**config.mk**
```make
export PLATFORM = ihp-sg13g2
export DESIGN_NAME = load_store_unit
export DESIGN_NICKNAME = d
export VERILOG_FILES = /design/src/rtl/load_store_unit.sv
export SDC_FILE = /design/constraint.sdc
export NUM_CORES = 1
export LEC_CHECK = 0
export ABC_AREA = 1
export BUFFER_PORTS_ARGS = -buffer_cell sg13g2_buf_2
export CAP_MARGIN = 20
export CORE_UTILIZATION = 54
export DETAILED_ROUTE_END_ITERATION = 8
export PLACE_DENSITY = 0.83
export SYNTH_ARGS = -nofsm -noshare
export SYNTH_HDL_FRONTEND = slang
export SYNTH_SLANG_ARGS = --single-unit
```
**constraint.sdc**
```tcl
create_clock -name clk -period 1.66 [get_ports clk]
set_clock_uncertainty 0.2 [all_clocks]
set_input_delay 0.249 -clock clk [delete_from_list [all_inputs] [get_ports clk]]
set_output_delay 0.249 -clock clk [all_outputs]
set_load 0.01 [all_outputs]
```
**src/rtl/load_store_unit.sv**
```systemverilog
// load_store_unit: word-wide data-memory initiator for byte/half/word loads and stores with read-modify-write.
// Define MISALIGN_TRAP_EN to report misaligned half/word requests as errors instead of masking the low address bits.
module load_store_unit #(
    parameter int MEM_BYTES = 65536,
    parameter int ADDR_W    = 32
) (
    input  logic              clk,
    input  logic              rst_n,
    input  logic              req_valid,
    output logic              req_ready,
    input  logic              req_we,
    input  logic [1:0]        req_size,
    input  logic              req_unsigned,
    input  logic [ADDR_W-1:0] req_addr,
    input  logic [31:0]       req_wdata,
    output logic              rsp_valid,
    output logic [31:0]       rsp_rdata,
    output logic              rsp_err,
    output logic              mem_read,
    output logic              mem_write,
    output logic [ADDR_W-1:0] mem_addr,
    output logic [31:0]       mem_wdata,
    input  logic [31:0]       mem_rdata
);
    typedef enum logic [2:0] {IDLE, LOAD, RMW_RD, STORE, RESP} state_t;
    localparam logic [ADDR_W-1:0] LIMIT = ADDR_W'(MEM_BYTES - 4);
    state_t            state_q, state_d;
    logic [1:0]        size_q, size_d;
    logic              uns_q, uns_d;
    logic [ADDR_W-1:0] addr_q, addr_d;
    logic [31:0]       word_q, word_d;
    logic [31:0]       rdata_q, rdata_d;
    logic              err_q, err_d;
    logic              req_err;
    logic [4:0]        sh;
    logic [15:0]       lane;
    logic [31:0]       mask, ext, merged;
`ifdef MISALIGN_TRAP_EN
    logic misalign;
    assign misalign = (req_size == 2'b01 && req_addr[0]) || (req_size == 2'b10 && req_addr[1:0] != 2'b00);
    assign req_err  = req_size == 2'b11 || misalign || {req_addr[ADDR_W-1:2], 2'b00} >= LIMIT;
`else
    assign req_err  = req_size == 2'b11 || {req_addr[ADDR_W-1:2], 2'b00} >= LIMIT;
`endif
    // Half lanes ignore addr[0], so an untrapped misaligned half lands on its enclosing half.
    assign sh     = size_q == 2'b01 ? {addr_q[1], 4'b0000} : {addr_q[1:0], 3'b000};
    assign lane   = 16'(mem_rdata >> sh);
    assign mask   = size_q == 2'b00 ? 32'hFF << sh : 32'hFFFF << sh;
    assign ext    = size_q == 2'b00 ? {{24{~uns_q & lane[7]}}, lane[7:0]} :
                    size_q == 2'b01 ? {{16{~uns_q & lane[15]}}, lane[15:0]} : mem_rdata;
    assign merged = (mem_rdata & ~mask) | ((word_q << sh) & mask);
    assign req_ready = state_q == IDLE;
    assign mem_read  = state_q == LOAD || state_q == RMW_RD;
    assign mem_write = state_q == STORE;
    assign mem_addr  = (mem_read || mem_write) ? {addr_q[ADDR_W-1:2], 2'b00} : '0;
    assign mem_wdata = mem_write ? word_q : '0;
    assign rsp_valid = state_q == RESP;
    assign rsp_rdata = rsp_valid ? rdata_q : '0;
    assign rsp_err   = rsp_valid && err_q;
    always_comb begin
        state_d = state_q;
        size_d  = size_q;
        uns_d   = uns_q;
        addr_d  = addr_q;
        word_d  = word_q;
        rdata_d = rdata_q;
        err_d   = err_q;
        case (state_q)
            IDLE: if (req_valid) begin
                size_d  = req_size;
                uns_d   = req_unsigned;
                addr_d  = req_addr;
                word_d  = req_wdata;
                rdata_d = '0;
                err_d   = req_err;
                state_d = req_err ? RESP : !req_we ? LOAD : req_size == 2'b10 ? STORE : RMW_RD;
            end
            LOAD: begin
                rdata_d = ext;
                state_d = RESP;
            end
            RMW_RD: begin
                word_d  = merged;
                state_d = STORE;
            end
            STORE:   state_d = RESP;
            default: state_d = IDLE;
        endcase
    end
    always_ff @(posedge clk or negedge rst_n) begin
        if (!rst_n) begin
            state_q <= IDLE;
            size_q  <= '0;
            uns_q   <= 1'b0;
            addr_q  <= '0;
            word_q  <= '0;
            rdata_q <= '0;
            err_q   <= 1'b0;
        end else begin
            state_q <= state_d;
            size_q  <= size_d;
            uns_q   <= uns_d;
            addr_q  <= addr_d;
            word_q  <= word_d;
            rdata_q <= rdata_d;
            err_q   <= err_d;
        end
    end
endmodule

```
**ihp-sg13g2_excerpts/config.mk**
```make
# Some lines of ihp-sg13g2/config.mk
# The design's config.mk overrides what is set with ?=.
export DONT_USE_CELLS += \
sg13g2_lgcp_1 \
sg13g2_sighold \
sg13g2_slgcp_1 \
sg13g2_dfrbp_2
export MIN_ROUTING_LAYER    ?= Metal2
export MAX_ROUTING_LAYER    ?= Metal5
```
**ihp-sg13g2_excerpts/tech.lef**
```lef
# Some lines of ihp-sg13g2/lef/sg13g2_tech.lef
LAYER Metal2
  TYPE ROUTING ;
  DIRECTION VERTICAL ;
  PITCH 0.48 ;
  WIDTH 0.20 ;
END Metal2
LAYER Metal3
  TYPE ROUTING ;
  DIRECTION HORIZONTAL ;
  PITCH 0.42 ;
  WIDTH 0.20 ;
END Metal3
LAYER Metal4
  TYPE ROUTING ;
  DIRECTION VERTICAL ;
  PITCH 0.48 ;
  WIDTH 0.20 ;
END Metal4
LAYER Metal5
  TYPE ROUTING ;
  DIRECTION HORIZONTAL ;
  PITCH 0.42 ;
  WIDTH 0.20 ;
END Metal5
# Some lines of ihp-sg13g2/lef/sg13g2_stdcell.lef
SITE CoreSite
  CLASS CORE ;
  SIZE 0.48 BY 3.78 ;
END CoreSite
```
**ihp-sg13g2_excerpts/setRC.tcl**
```tcl
# Some lines of ihp-sg13g2/setRC.tcl
# Resistance in kohm and capacitance in pF, per um of wire. Final timing uses extracted values instead.
set_layer_rc -layer Metal2 -resistance 2.53519E-03 -capacitance 1.69121E-04
set_layer_rc -layer Metal3 -resistance 1.54329E-03 -capacitance 1.82832E-04
set_layer_rc -layer Metal4 -resistance 6.31424E-04 -capacitance 1.66454E-04
set_layer_rc -layer Metal5 -resistance 6.84051E-04 -capacitance 8.57431E-05
set_wire_rc -signal -resistance 2.07259E-03 -capacitance 1.73072E-04
set_wire_rc -clock -resistance 2.48603E-03 -capacitance 1.44812E-04
```
**ihp-sg13g2_excerpts/cells.lib**
```liberty
/* Parts of the Liberty data used for synthesis and timing (excerpt, values as in the source).
   Cells: for some kinds of gate, the type with the most instances after synthesis of the first run.
   Some cells of the worst setup path after layout of the first run are included. Delay tables are
   given for some arcs of that path, cut to the rows and columns near its slews and loads. Further
   tables are examples, with their first few index points only. Everything else is left out. */
/* ihp-sg13g2/lib/sg13g2_stdcell_typ_1p20V_25C.lib */
library (sg13g2_stdcell_typ_1p20V_25C) {
  delay_model : table_lookup;
  capacitive_load_unit (1,pf);
  leakage_power_unit : "1pW";
  time_unit : "1ns";
  voltage_unit : "1V";
  input_threshold_pct_fall : 50;
  input_threshold_pct_rise : 50;
  nom_temperature : 25;
  nom_voltage : 1.2;
  output_threshold_pct_fall : 50;
  output_threshold_pct_rise : 50;
  slew_lower_threshold_pct_fall : 20;
  slew_lower_threshold_pct_rise : 20;
  slew_upper_threshold_pct_fall : 80;
  slew_upper_threshold_pct_rise : 80;
  operating_conditions (sg13g2_stdcell_typ_1p20V_25C) {
    process : 1;
    temperature : 25;
    voltage : 1.2;
  }
  lu_table_template (TIMING_DELAY_7x7ds1) {
    variable_1 : input_net_transition;
    variable_2 : total_output_net_capacitance;
  }
  power_lut_template (passive_POWER_7x1ds1) {
    variable_1 : input_transition_time;
  }
  cell (sg13g2_a21oi_1) {
    area : 9.072;
    cell_leakage_power : 114.477;
    pin (Y) {
      direction : "output";
      function : "!((A1*A2)+B1)";
      max_capacitance : 0.3;
    }
    pin (A1) {
      direction : "input";
      capacitance : 0.00301392;
    }
    pin (A2) {
      direction : "input";
      capacitance : 0.00304949;
    }
    pin (B1) {
      direction : "input";
      capacitance : 0.00287829;
    }
  }
  cell (sg13g2_buf_1) {
    area : 7.2576;
    pin (X) {
      direction : "output";
      function : "A";
      max_capacitance : 0.3;
      timing () {
        related_pin : "A";
        timing_sense : positive_unate;
        timing_type : combinational;
        cell_rise (TIMING_DELAY_7x7ds1) {
          index_1 ("0.0966, 0.174, 0.3294");
          index_2 ("0.0234, 0.039");
          values ( \
            "0.149228, 0.192875", \
            "0.170779, 0.214343", \
            "0.202704, 0.246186" \
          );
        }
      }
    }
    pin (A) {
      direction : "input";
      capacitance : 0.00226339;
    }
  }
  cell (sg13g2_buf_2) {
    area : 9.072;
    pin (X) {
      direction : "output";
      function : "A";
      max_capacitance : 0.6;
      timing () {
        related_pin : "A";
        timing_sense : positive_unate;
        timing_type : combinational;
        cell_rise (TIMING_DELAY_7x7ds1) {
          index_1 ("0.0186, 0.0966, 0.174");
          index_2 ("0.001, 0.0468, 0.078");
          values ( \
            "0.0560683, 0.126202, 0.169967", \
            "0.0935084, 0.164723, 0.20844", \
            "0.117733, 0.190429, 0.234213" \
          );
        }
        cell_fall (TIMING_DELAY_7x7ds1) {
          index_1 ("0.0186, 0.0966");
          index_2 ("0.001, 0.0468");
          values ( \
            "0.0610477, 0.122568", \
            "0.0973287, 0.160149" \
          );
        }
      }
    }
    pin (A) {
      direction : "input";
      capacitance : 0.00261926;
    }
  }
  cell (sg13g2_dfrbpq_1) {
    area : 48.9888;
    cell_leakage_power : 510.516;
    pin (Q) {
      direction : "output";
      function : "IQ";
      max_capacitance : 0.3;
    }
    pin (CLK) {
      direction : "input";
      capacitance : 0.00276968;
      internal_power () {
        rise_power (passive_POWER_7x1ds1) {
          index_1 ("0.0186, 0.0966, 0.174");
          values ( \
            "0.0110468, 0.0106605, 0.0106869" \
          );
        }
      }
    }
    pin (D) {
      direction : "input";
      capacitance : 0.00141962;
    }
    pin (RESET_B) {
      direction : "input";
      capacitance : 0.00508666;
    }
    ff (IQ,IQN) {
      clear : "RESET_B'";
      clocked_on : "CLK";
      next_state : "D";
    }
  }
  cell (sg13g2_dfrbpq_2) {
    area : 50.8032;
    pin (Q) {
      direction : "output";
      function : "IQ";
      max_capacitance : 0.6;
      timing () {
        related_pin : "CLK";
        timing_sense : non_unate;
        timing_type : rising_edge;
        cell_fall (TIMING_DELAY_7x7ds1) {
          index_1 ("0.0186, 0.0966");
          index_2 ("0.001, 0.0468, 0.078");
          values ( \
            "0.166796, 0.229169, 0.264228", \
            "0.204373, 0.266674, 0.301771" \
          );
        }
      }
    }
    pin (CLK) {
      direction : "input";
      capacitance : 0.00277906;
    }
    pin (D) {
      direction : "input";
      capacitance : 0.00142328;
    }
    pin (RESET_B) {
      direction : "input";
      capacitance : 0.00513072;
    }
    ff (IQ,IQN) {
      clear : "RESET_B'";
      clocked_on : "CLK";
      next_state : "D";
    }
  }
  cell (sg13g2_inv_1) {
    area : 5.4432;
    cell_leakage_power : 63.0032;
    pin (Y) {
      direction : "output";
      function : "!(A)";
      max_capacitance : 0.3;
    }
    pin (A) {
      direction : "input";
      capacitance : 0.00286745;
    }
  }
  cell (sg13g2_nand2_1) {
    area : 7.2576;
    cell_leakage_power : 81.2456;
    pin (Y) {
      direction : "output";
      function : "!(A*B)";
      max_capacitance : 0.3;
    }
    pin (A) {
      direction : "input";
      capacitance : 0.00288593;
    }
    pin (B) {
      direction : "input";
      capacitance : 0.00297812;
    }
  }
  cell (sg13g2_nor2b_1) {
    area : 9.072;
    cell_leakage_power : 130.258;
    pin (Y) {
      direction : "output";
      function : "!(A+!B_N)";
      max_capacitance : 0.3;
      timing () {
        related_pin : "A";
        timing_sense : negative_unate;
        timing_type : combinational;
        cell_fall (TIMING_DELAY_7x7ds1) {
          index_1 ("0.0186, 0.0966");
          index_2 ("0.001, 0.0234");
          values ( \
            "0.0218649, 0.0737125", \
            "0.0430792, 0.119788" \
          );
        }
      }
    }
    pin (A) {
      direction : "input";
      capacitance : 0.00292348;
    }
    pin (B_N) {
      direction : "input";
      capacitance : 0.00226593;
    }
  }
  cell (sg13g2_o21ai_1) {
    area : 9.072;
    pin (Y) {
      direction : "output";
      function : "!((A1+A2)*B1)";
      max_capacitance : 0.3;
      timing () {
        related_pin : "A1";
        timing_sense : negative_unate;
        timing_type : combinational;
        cell_rise (TIMING_DELAY_7x7ds1) {
          index_1 ("0.0186, 0.0966, 0.174");
          index_2 ("0.001, 0.0234");
          values ( \
            "0.0668415, 0.223627", \
            "0.0953483, 0.256032", \
            "0.113884, 0.283765" \
          );
        }
      }
    }
    pin (A1) {
      direction : "input";
      capacitance : 0.00337155;
    }
    pin (A2) {
      direction : "input";
      capacitance : 0.0033406;
    }
    pin (B1) {
      direction : "input";
      capacitance : 0.00320963;
    }
  }
}
```
# == Use of the excerpt's cells after synthesis of the first run ==
# synth_cells_by_type
lib_cell,count,area_um2
nand2_1,210,1524.1
dfrbpq_1,103,5045.8
nor2b_1,84,762.0
inv_1,78,424.6
a21oi_1,75,680.4
o21ai_1,65,589.7
buf_1,30,217.7
buf_2,11,99.8
other types (19),223,2383.7
total,879,11727.9

# == Worst setup path after layout of the first run, arc by arc ==
# With extracted wires. A load is pins plus wire; the timer also models wire resistance, so a delay can differ from the table's value at that load.
# layout_path_start
path_type,register -> output
launch_clk_at_ns,0.2921
# layout_arcs
lib_cell,pins,edges,wire_delay_in_ns,input_slew_ns,fanout,load_cap_pF,cell_delay_ns,out_arrival_ns
dfrbpq_2,CLK -> Q,rise -> fall,0.0000,0.0304,5,0.0265,0.2070,0.4991
o21ai_1,A1 -> Y,fall -> rise,0.0004,0.0531,2,0.0112,0.1519,0.6514
buf_1,A -> X,rise -> rise,0.0002,0.1435,5,0.0275,0.1734,0.8249
buf_2,A -> X,rise -> rise,0.0005,0.1185,8,0.0401,0.1610,0.9864
nor2b_1,A -> Y,rise -> fall,0.0009,0.0917,1,0.0047,0.0542,1.0416
buf_2,A -> X,fall -> fall,0.0000,0.0350,1,0.0160,0.0888,1.1304
# layout_path_end
t_arrival_ns,1.1307
required_time_ns,1.2110
slack_ns,0.0803

==> results of run 1 <==
## registers in the layout, summed over array words and instances (netlist names)
register / flops
addr_q: 32
rdata_q: 32
word_q: 32
state_q: 3
size_q: 2
err_q: 1
uns_q: 1
## where the power goes
part	internal, mW	total, mW	switching (mW)
clock	1.46	2.22	0.762
combinational	0.516	1.12	0.606
sequential	3.57	3.66	0.0916
## critical path, stage by stage (launching register included)
cell      delay [ns]
dfrbpq_2        0.21
o21ai_1         0.15
buf_1           0.17
buf_2           0.16
nor2b_1         0.05
buf_2           0.09
## timing repair
action / 4_1_cts / 5_1_grt
hold endpoints to repair: 62 / 0
resized for setup: 7 / 19
hold buffers: 72 / 0
endpoints found under the setup margin: 39 / 62
setup buffers: 1 / 4
pin swaps: 1 / 4
## cell usage after synthesis, drive strengths merged
| cell type | count |
|---|---|
| buf | 52 |
| nor2b | 84 |
| nor3 | 6 |
| nand2 | 234 |
| nand3 | 18 |
| mux2 | 26 |
| a21oi | 78 |
| nor2 | 89 |
| a22oi | 10 |
| dfrbpq | 103 |
| tielo | 1 |
| inv | 88 |
| nand4 | 3 |
| nand2b | 16 |
| o21ai | 65 |
| nand3b | 6 |
## layout make-up
cell class                      instances  area share [%]
Multi-Input combinational cell        635            35.4
Sequential cell                       103            31.9
Timing Repair Buffer                  378            24.4
Clock buffer                           17            4.73
Inverter                               88            3.24
Clock inverter                          9           0.309
Tie cell                                2          0.0916
## cell families after synthesis
logic type | Yosys count | share of synthesized area (%)
flops | 103 | 43.0
buf+inv | 140 | 9.27
simple gates | 456 | 31.5
mux | 26 | 4.02
other cells | 1 | 0.0619
compound gates | 153 | 12.1
## metrics by stage
step           area [um^2]  utilization (%)  std cells  worst slack, ns
2_1_floorplan        11700                -        880            0.336
3_3_place_gp         13800             65.2       1130            0.186
3_5_place_dp         13800             65.2       1130            0.105
4_1_cts              15800             74.7       1229          0.00573
5_1_grt              15900             75.1       1232          0.00136
6_report             15900             75.1       1232           0.0803
## routing by layer
layer | up-vias | wire (um) | track usage [%]
Metal1 | 3550 | - | -
Metal2 | 3282 | 16400 | 33.8
Metal3 | 371 | 13200 | 18.3
Metal4 | 8 | 2640 | 0.905
Metal5 | - | 34 | 0
## path summary, 6_finish.rpt
check	to	cells past startpoint	slack, ns	startpoint
max in group asynchronous	addr_q[11]$_DFFE_PN0P_	3	0.75	rst_n
worst max register to register	addr_q[7]$_DFFE_PN0P_	8	0.12	state_q[1]$_DFFE_PN0P_
min in group asynchronous	rdata_q[3]$_DFFE_PN0P_	1	0.03	rst_n
worst min-delay path	word_q[14]$_DFFE_PN0P_	3	0.02	mem_rdata[14]
worst min register to register	rdata_q[16]$_DFFE_PN0P_	2	0.09	rdata_q[16]$_DFFE_PN0P_
worst max-delay path	mem_addr[21]	5	0.08	state_q[1]$_DFFE_PN0P_
==> reports/metrics.yaml, run 1 <==
clock_tree:
  cts_tree: "built"
  numCtsBuffers: 17
  root_buffer: "buf_8"
  clk_path_buf_depth: 2
  insertion_delay_ns: 0.30
  clock_sinks: 103
  clkTransAtPathRegs_ns: 0.03
  htree_num_levels: 4
floorplan:
  tap_cells: 0
  ios: 204
  die_x_um: 182
  dieArea_mm2: 0.0333
  core_area_mm2: 0.0211
  start_util_pct: 55.6
  fp.dieH_um: 182
  num_rows: 38
critical_path:
  setup.worst_path.class: "flip-flop to primary output"
  worst_setup_path_start_kind: "flip-flop"
  path_max_fanout: 8
  critPathCaptureType: "primary output"
  cp.arrival_ns: 1.13
  cp_data_required_time_ns: 1.21
hold_path:
  min_path_type: "input pin to flip-flop"
power:
  peakVddDrop_mv: 29.0
  leakagePower_nw: 469
  p_total_mw: 7.01
  power_density_mw_per_mm2: 442
sta:
  final_hold_viol_count: 0
  relSlewSlack_pct: 85.9
  timing.hold.ws_ns: 0.0249
  setup_violations: 0
  fmax_mhz: 633
  setup_tns_ns: 0
  drv_slew: 0
  worst_slew_pin_slew_ns: 0.352
  drv_fanout: 1
  fin_crit_ns: 1.58
  fin_crit_sh_pct: 95.2
  rsz0062_at_grt: "false"
logic_synthesis:
  synthCells: 879
  syn_area_mm2: 0.0117
  yosys_warnings: 1
  synth_top_cell_by_area: "dfrbpq_1"
  syn-mean-instance-area_um2: 13.3
  yosys_register_bits: 103
  seq_area_frac_synth_pct: 43.0
  yosysTopAreaCellShare_pct: 43.0
  synth_cell_types: 27
  yosys-top-cells-area: "dfrbpq_1 (43%), nand2_1 (13%), nor2b_1 (6.5%)"
drt:
  remaining_drc_errors: 0
  vias: 7211
  drtIter0Drc: 462
  vias_per_cell: 5.85
  avgRoutedWirePerCell_um: 26.2
  totalWireLength_um: 32300
  detail_route.first_pass.iterations: 4
  postRouteAntennaNets: 0
placement:
  io_buffers: 201
  gp_congestion: 0.578
  hpwl_um: 23700
finish:
  final_cell_mix: "buf_2 (211), nand2_1 (209), dfrbpq_1 (100), buf_1 (87), inv_1 (86)"
  final_layout_size_suffix_gt1_share_pct: 23.6
  n_fill_cell: 884
  multi_input_area_mm2: 0.00561
  syn2layout_area_growth_pct: 35.1
  seq_area_mm2: 0.00505
  nNetsFinal: 1328
  num_antenna_cells: 0
  final_common_cell: "buf_2"
global_routing:
  grt.overflow.total: 0
  grt_max_degree: 17
  grt_pass1_wl_um: 48600
  grt_pass1_vias: 6982
  antenna_found_initial: 0
  grt_usage_pct: 12.8
flow_run:
  maxCapViolCount: 0
status:
  status: "complete, but fails checks"
  violations: "fanout limit"
(Power assumes the default switching activity.)
==> inputs of run 2 (changes only) <==
==> constraint.sdc (replaced) <==
create_clock -name clk -period 1.66 [get_ports clk]
set_clock_uncertainty 0.2 [all_clocks]
set_input_delay 0.249 -clock clk [delete_from_list [all_inputs] [get_ports clk]]
set_output_delay 0.249 -clock clk [all_outputs]
set_load 0.005 [all_outputs]
==> run 2 against run 1 <==
Net effect:
- the run still ends with fanout limit unresolved
- via count down 0.67%
- final area down 0.19%
- final cell count about the same
- sequential share of layout area up 0.062 points
- core utilization down 0.15 points
- sequential power about the same
- register-to-register slack about the same
- die area unchanged
- flip-flop and latch count unchanged
- non-clock buffer count up 1
- global-route usage up 0.14 points
- largest cell class unchanged
- largest power group unchanged
==> reports/metrics.yaml, run 2 (synthesis results as in run 1) <==
placement:
  gp_congestion: 0.580  # +0.35%
  hpwl_um: 24000  # +1.5%
  io_buffers: 201  # unchanged
  dpl-instance-area_mm2: 0.0137  # -0.37%
  pre_cts_slack_ns: 0.102  # -0.00295 ns
critical_path:
  cp_slowest_stage_delay_ns: 0.37  # +0.16 ns
  r2r-end: "addr_q[8]$_DFFE_PN0P_"
  cp_data_required_time_ns: 1.65  # +0.44 ns
  rr_worst_depth: 8  # unchanged
  critical-path-top-delay-family: "buffers and inverters"
  cpMaxStageDelayCell: "dlygate4sd3_1"
  cp.arrival_ns: 1.61  # +0.48 ns
  path_buf_inv: 3  # unchanged
  path_max_fanout: 2  # -6
  setup.worst_path.class: "input pin to flip-flop"
  r2r-start: "state_q[1]$_DFFE_PN0P_"
  path_cells: "dlygate4sd3_1 -> buf_2 -> nor2_1 -> nand2_1 -> nor2_1 -> nand2_1 -> nor2b_2 -> nand4_1 -> a21oi_1 -> dlygate4sd3_1"
  critPathCaptureType: "flip-flop"
  r2r_slack_ns: 0.11  # about the same
  worst_setup_path_start_kind: "input pin"
power:
  sw_frac_of_total_pct: 20.9  # +0.051 points
  power_density_mw_per_mm2: 442  # about the same
  power_frac_clock_pct: 31.8  # about the same
  intPower_mw: 5.54  # -0.20%
  switchingPower_mw: 1.46  # +0.11%
  seq_power_share_pct: 52.4  # about the same
  peakVddDrop_mv: 7.63  # -74%
  leakagePower_nw: 459  # -2.3%
  p_comb_share_pct: 15.8  # -0.2 points
clock_tree:
  clock_sinks: 103  # unchanged
  clkTransAtPathRegs_ns: 0.03  # about the same
  htree_num_levels: 4  # unchanged
  insertion_delay_ns: 0.30  # about the same
  numCtsBuffers: 17  # unchanged
  root_buffer: "buf_8"
  clk_path_buf_depth: 2  # unchanged
  cts_tree: "built"
drt:
  avgRoutedWirePerCell_um: 26.4  # +0.86%
  totalWireLength_um: 32600  # +0.94%
  postRouteAntennaNets: 0  # unchanged
  vias: 7163  # -0.67%
  vias_per_cell: 5.81  # -0.75%
  remaining_drc_errors: 0  # unchanged
  drtIter0Drc: 539  # +17%
  detail_route.first_pass.iterations: 7  # +3
global_routing:
  antenna_found_initial: 0  # unchanged
  grt-busiest-layer: "Metal2"
  use_metal3_pct: 18.5  # +0.20 points
  grt_usage_pct: 12.9  # +0.14 points
  metal4_usage_pct: 0.797  # -0.11 points
  grt_max_degree: 17  # unchanged
  grt_use_metal2_pct: 34.3  # +0.47 points
  grt_pass1_vias: 6922  # -0.86%
  grt_pass1_wl_um: 48800  # +0.49%
  grt.overflow.total: 0  # unchanged
floorplan:
  dieArea_mm2: 0.0333  # unchanged
  core_area_mm2: 0.0211  # unchanged
  die_x_um: 182  # unchanged
  tap_cells: 0  # unchanged
  ios: 204  # unchanged
  start_util_pct: 55.6  # unchanged
  fp.dieH_um: 182  # unchanged
  num_rows: 38  # unchanged
hold_path:
  holdPathEnd: "word_q[8]$_DFFE_PN0P_"
  hp-start: "mem_rdata[8]"
  min_path_type: "input pin to flip-flop"
  whs_path_depth: 3  # unchanged
status:
  status: "complete, but fails checks"
  violations: "fanout limit"
flow_run:
  maxCapViolCount: 0  # unchanged
finish:
  n_fill_cell: 945  # +6.9%
  final_cell_mix: "buf_2 (217), nand2_1 (208), dfrbpq_1 (100), inv_1 (87), buf_1 (84)"
  fin_area_mm2: 0.0158  # -0.19%
  nNetsFinal: 1329  # +0.075%
  final_layout_size_suffix_gt1_share_pct: 23.8  # +0.22 points
  syn2layout_area_growth_pct: 34.9
  num_antenna_cells: 0  # unchanged
  final_common_cell: "buf_2"
  largest_registers: "addr_q (32), rdata_q (32), word_q (32)"
sta:
  setup_violations: 0  # unchanged
  worst_slew_pin_slew_ns: 0.338  # -0.0147 ns
  relSlewSlack_pct: 86.5  # +0.59 points
  fmax_mhz: 618  # -2.3%
  drv_slew: 0  # unchanged
  fin_crit_ns: 1.62  # +0.0378 ns
  drv_fanout: 1  # unchanged
  setup_ws_ns: 0.0425  # -0.0378 ns
  fin_crit_sh_pct: 97.4  # +2.3 points
  final_hold_viol_count: 0  # unchanged
## run 2: final cells by class
type	instances	area [um^2]	share of cell area, %
Sequential cell	103	5050	31.9
Inverter	88	512	3.23
Clock buffer	17	749	4.74
Clock inverter	9	49.0	0.310
Timing Repair Buffer	379	3840	24.3
Multi-Input combinational cell	635	5610	35.4
Tie cell	2	14.5	0.0918
## run 2: power by group through the flow
stage | Clock [mW] | Combinational [mW] | Sequential, mW
2_1_floorplan | 0 | 0.701 | 3.65
3_3_place_gp | 0 | 0.937 | 3.68
3_5_place_dp | 0 | 0.965 | 3.69
4_1_cts | 2.23 | 1.07 | 3.66
5_1_grt | 2.34 | 1.21 | 3.68
6_report | 2.22 | 1.11 | 3.67
## run 2: metal layers
layer	part of all wire, %	wire length, um	vias to the layer above
Metal2	52	16800	3272
Metal5	0.089	29	-
Metal3	41	13300	343
Metal1	-	-	3544
Metal4	7.6	2470	4
## run 2: worst register-to-register path: stages (launching register included)
cell,delay [ns]
dfrbpq_2,0.21
nor2_2,0.09
nand2_1,0.09
inv_2,0.06
nand2_1,0.16
buf_2,0.17
buf_2,0.13
buf_2,0.15
mux2_1,0.16
## run 2: metrics by stage
stage | power (mW) | hold slack [ns] | TNS, ns | std cells | utilization (%)
2_1_floorplan | 4.36 | 0.0658 | 0 | 880 | -
3_3_place_gp | 4.62 | 0.0793 | 0 | 1124 | 65.0
3_5_place_dp | 4.65 | 0.0824 | 0 | 1124 | 65.0
4_1_cts | 6.96 | 0.000901 | 0 | 1219 | 74.1
5_1_grt | 7.22 | 0.00158 | -0.221 | 1233 | 75.0
6_report | 7.00 | 0.0197 | 0 | 1233 | 75.0
## run 2: worst max-delay path by stage
stage,to,depth (start not counted),slack (ns),startpoint
global placement,addr_q[3]$_DFFE_PN0P_,8,0.18,state_q[0]$_DFFE_PN0P_
floorplan,rdata_q[22]$_DFFE_PN0P_,12,0.34,size_q[1]$_DFFE_PN0P_
finish,state_q[1]$_DFFE_PN0P_,10,0.04,req_addr[22]
CTS,mem_addr[6],5,0.005,state_q[0]$_DFFE_PN0P_
detailed placement,addr_q[7]$_DFFE_PN0P_,8,0.10,state_q[1]$_DFFE_PN0P_
global route,mem_addr[20],6,-0.03,state_q[1]$_DFFE_PN0P_
## run 2: timing repair
action,4_1_cts,5_1_grt
setup buffers,1,12
cloned,0,0
hold buffers,68,2
hold endpoints to repair,61,2
setup endpoints to repair,28,81
pin swaps,2,3
gates resized for setup,5,21
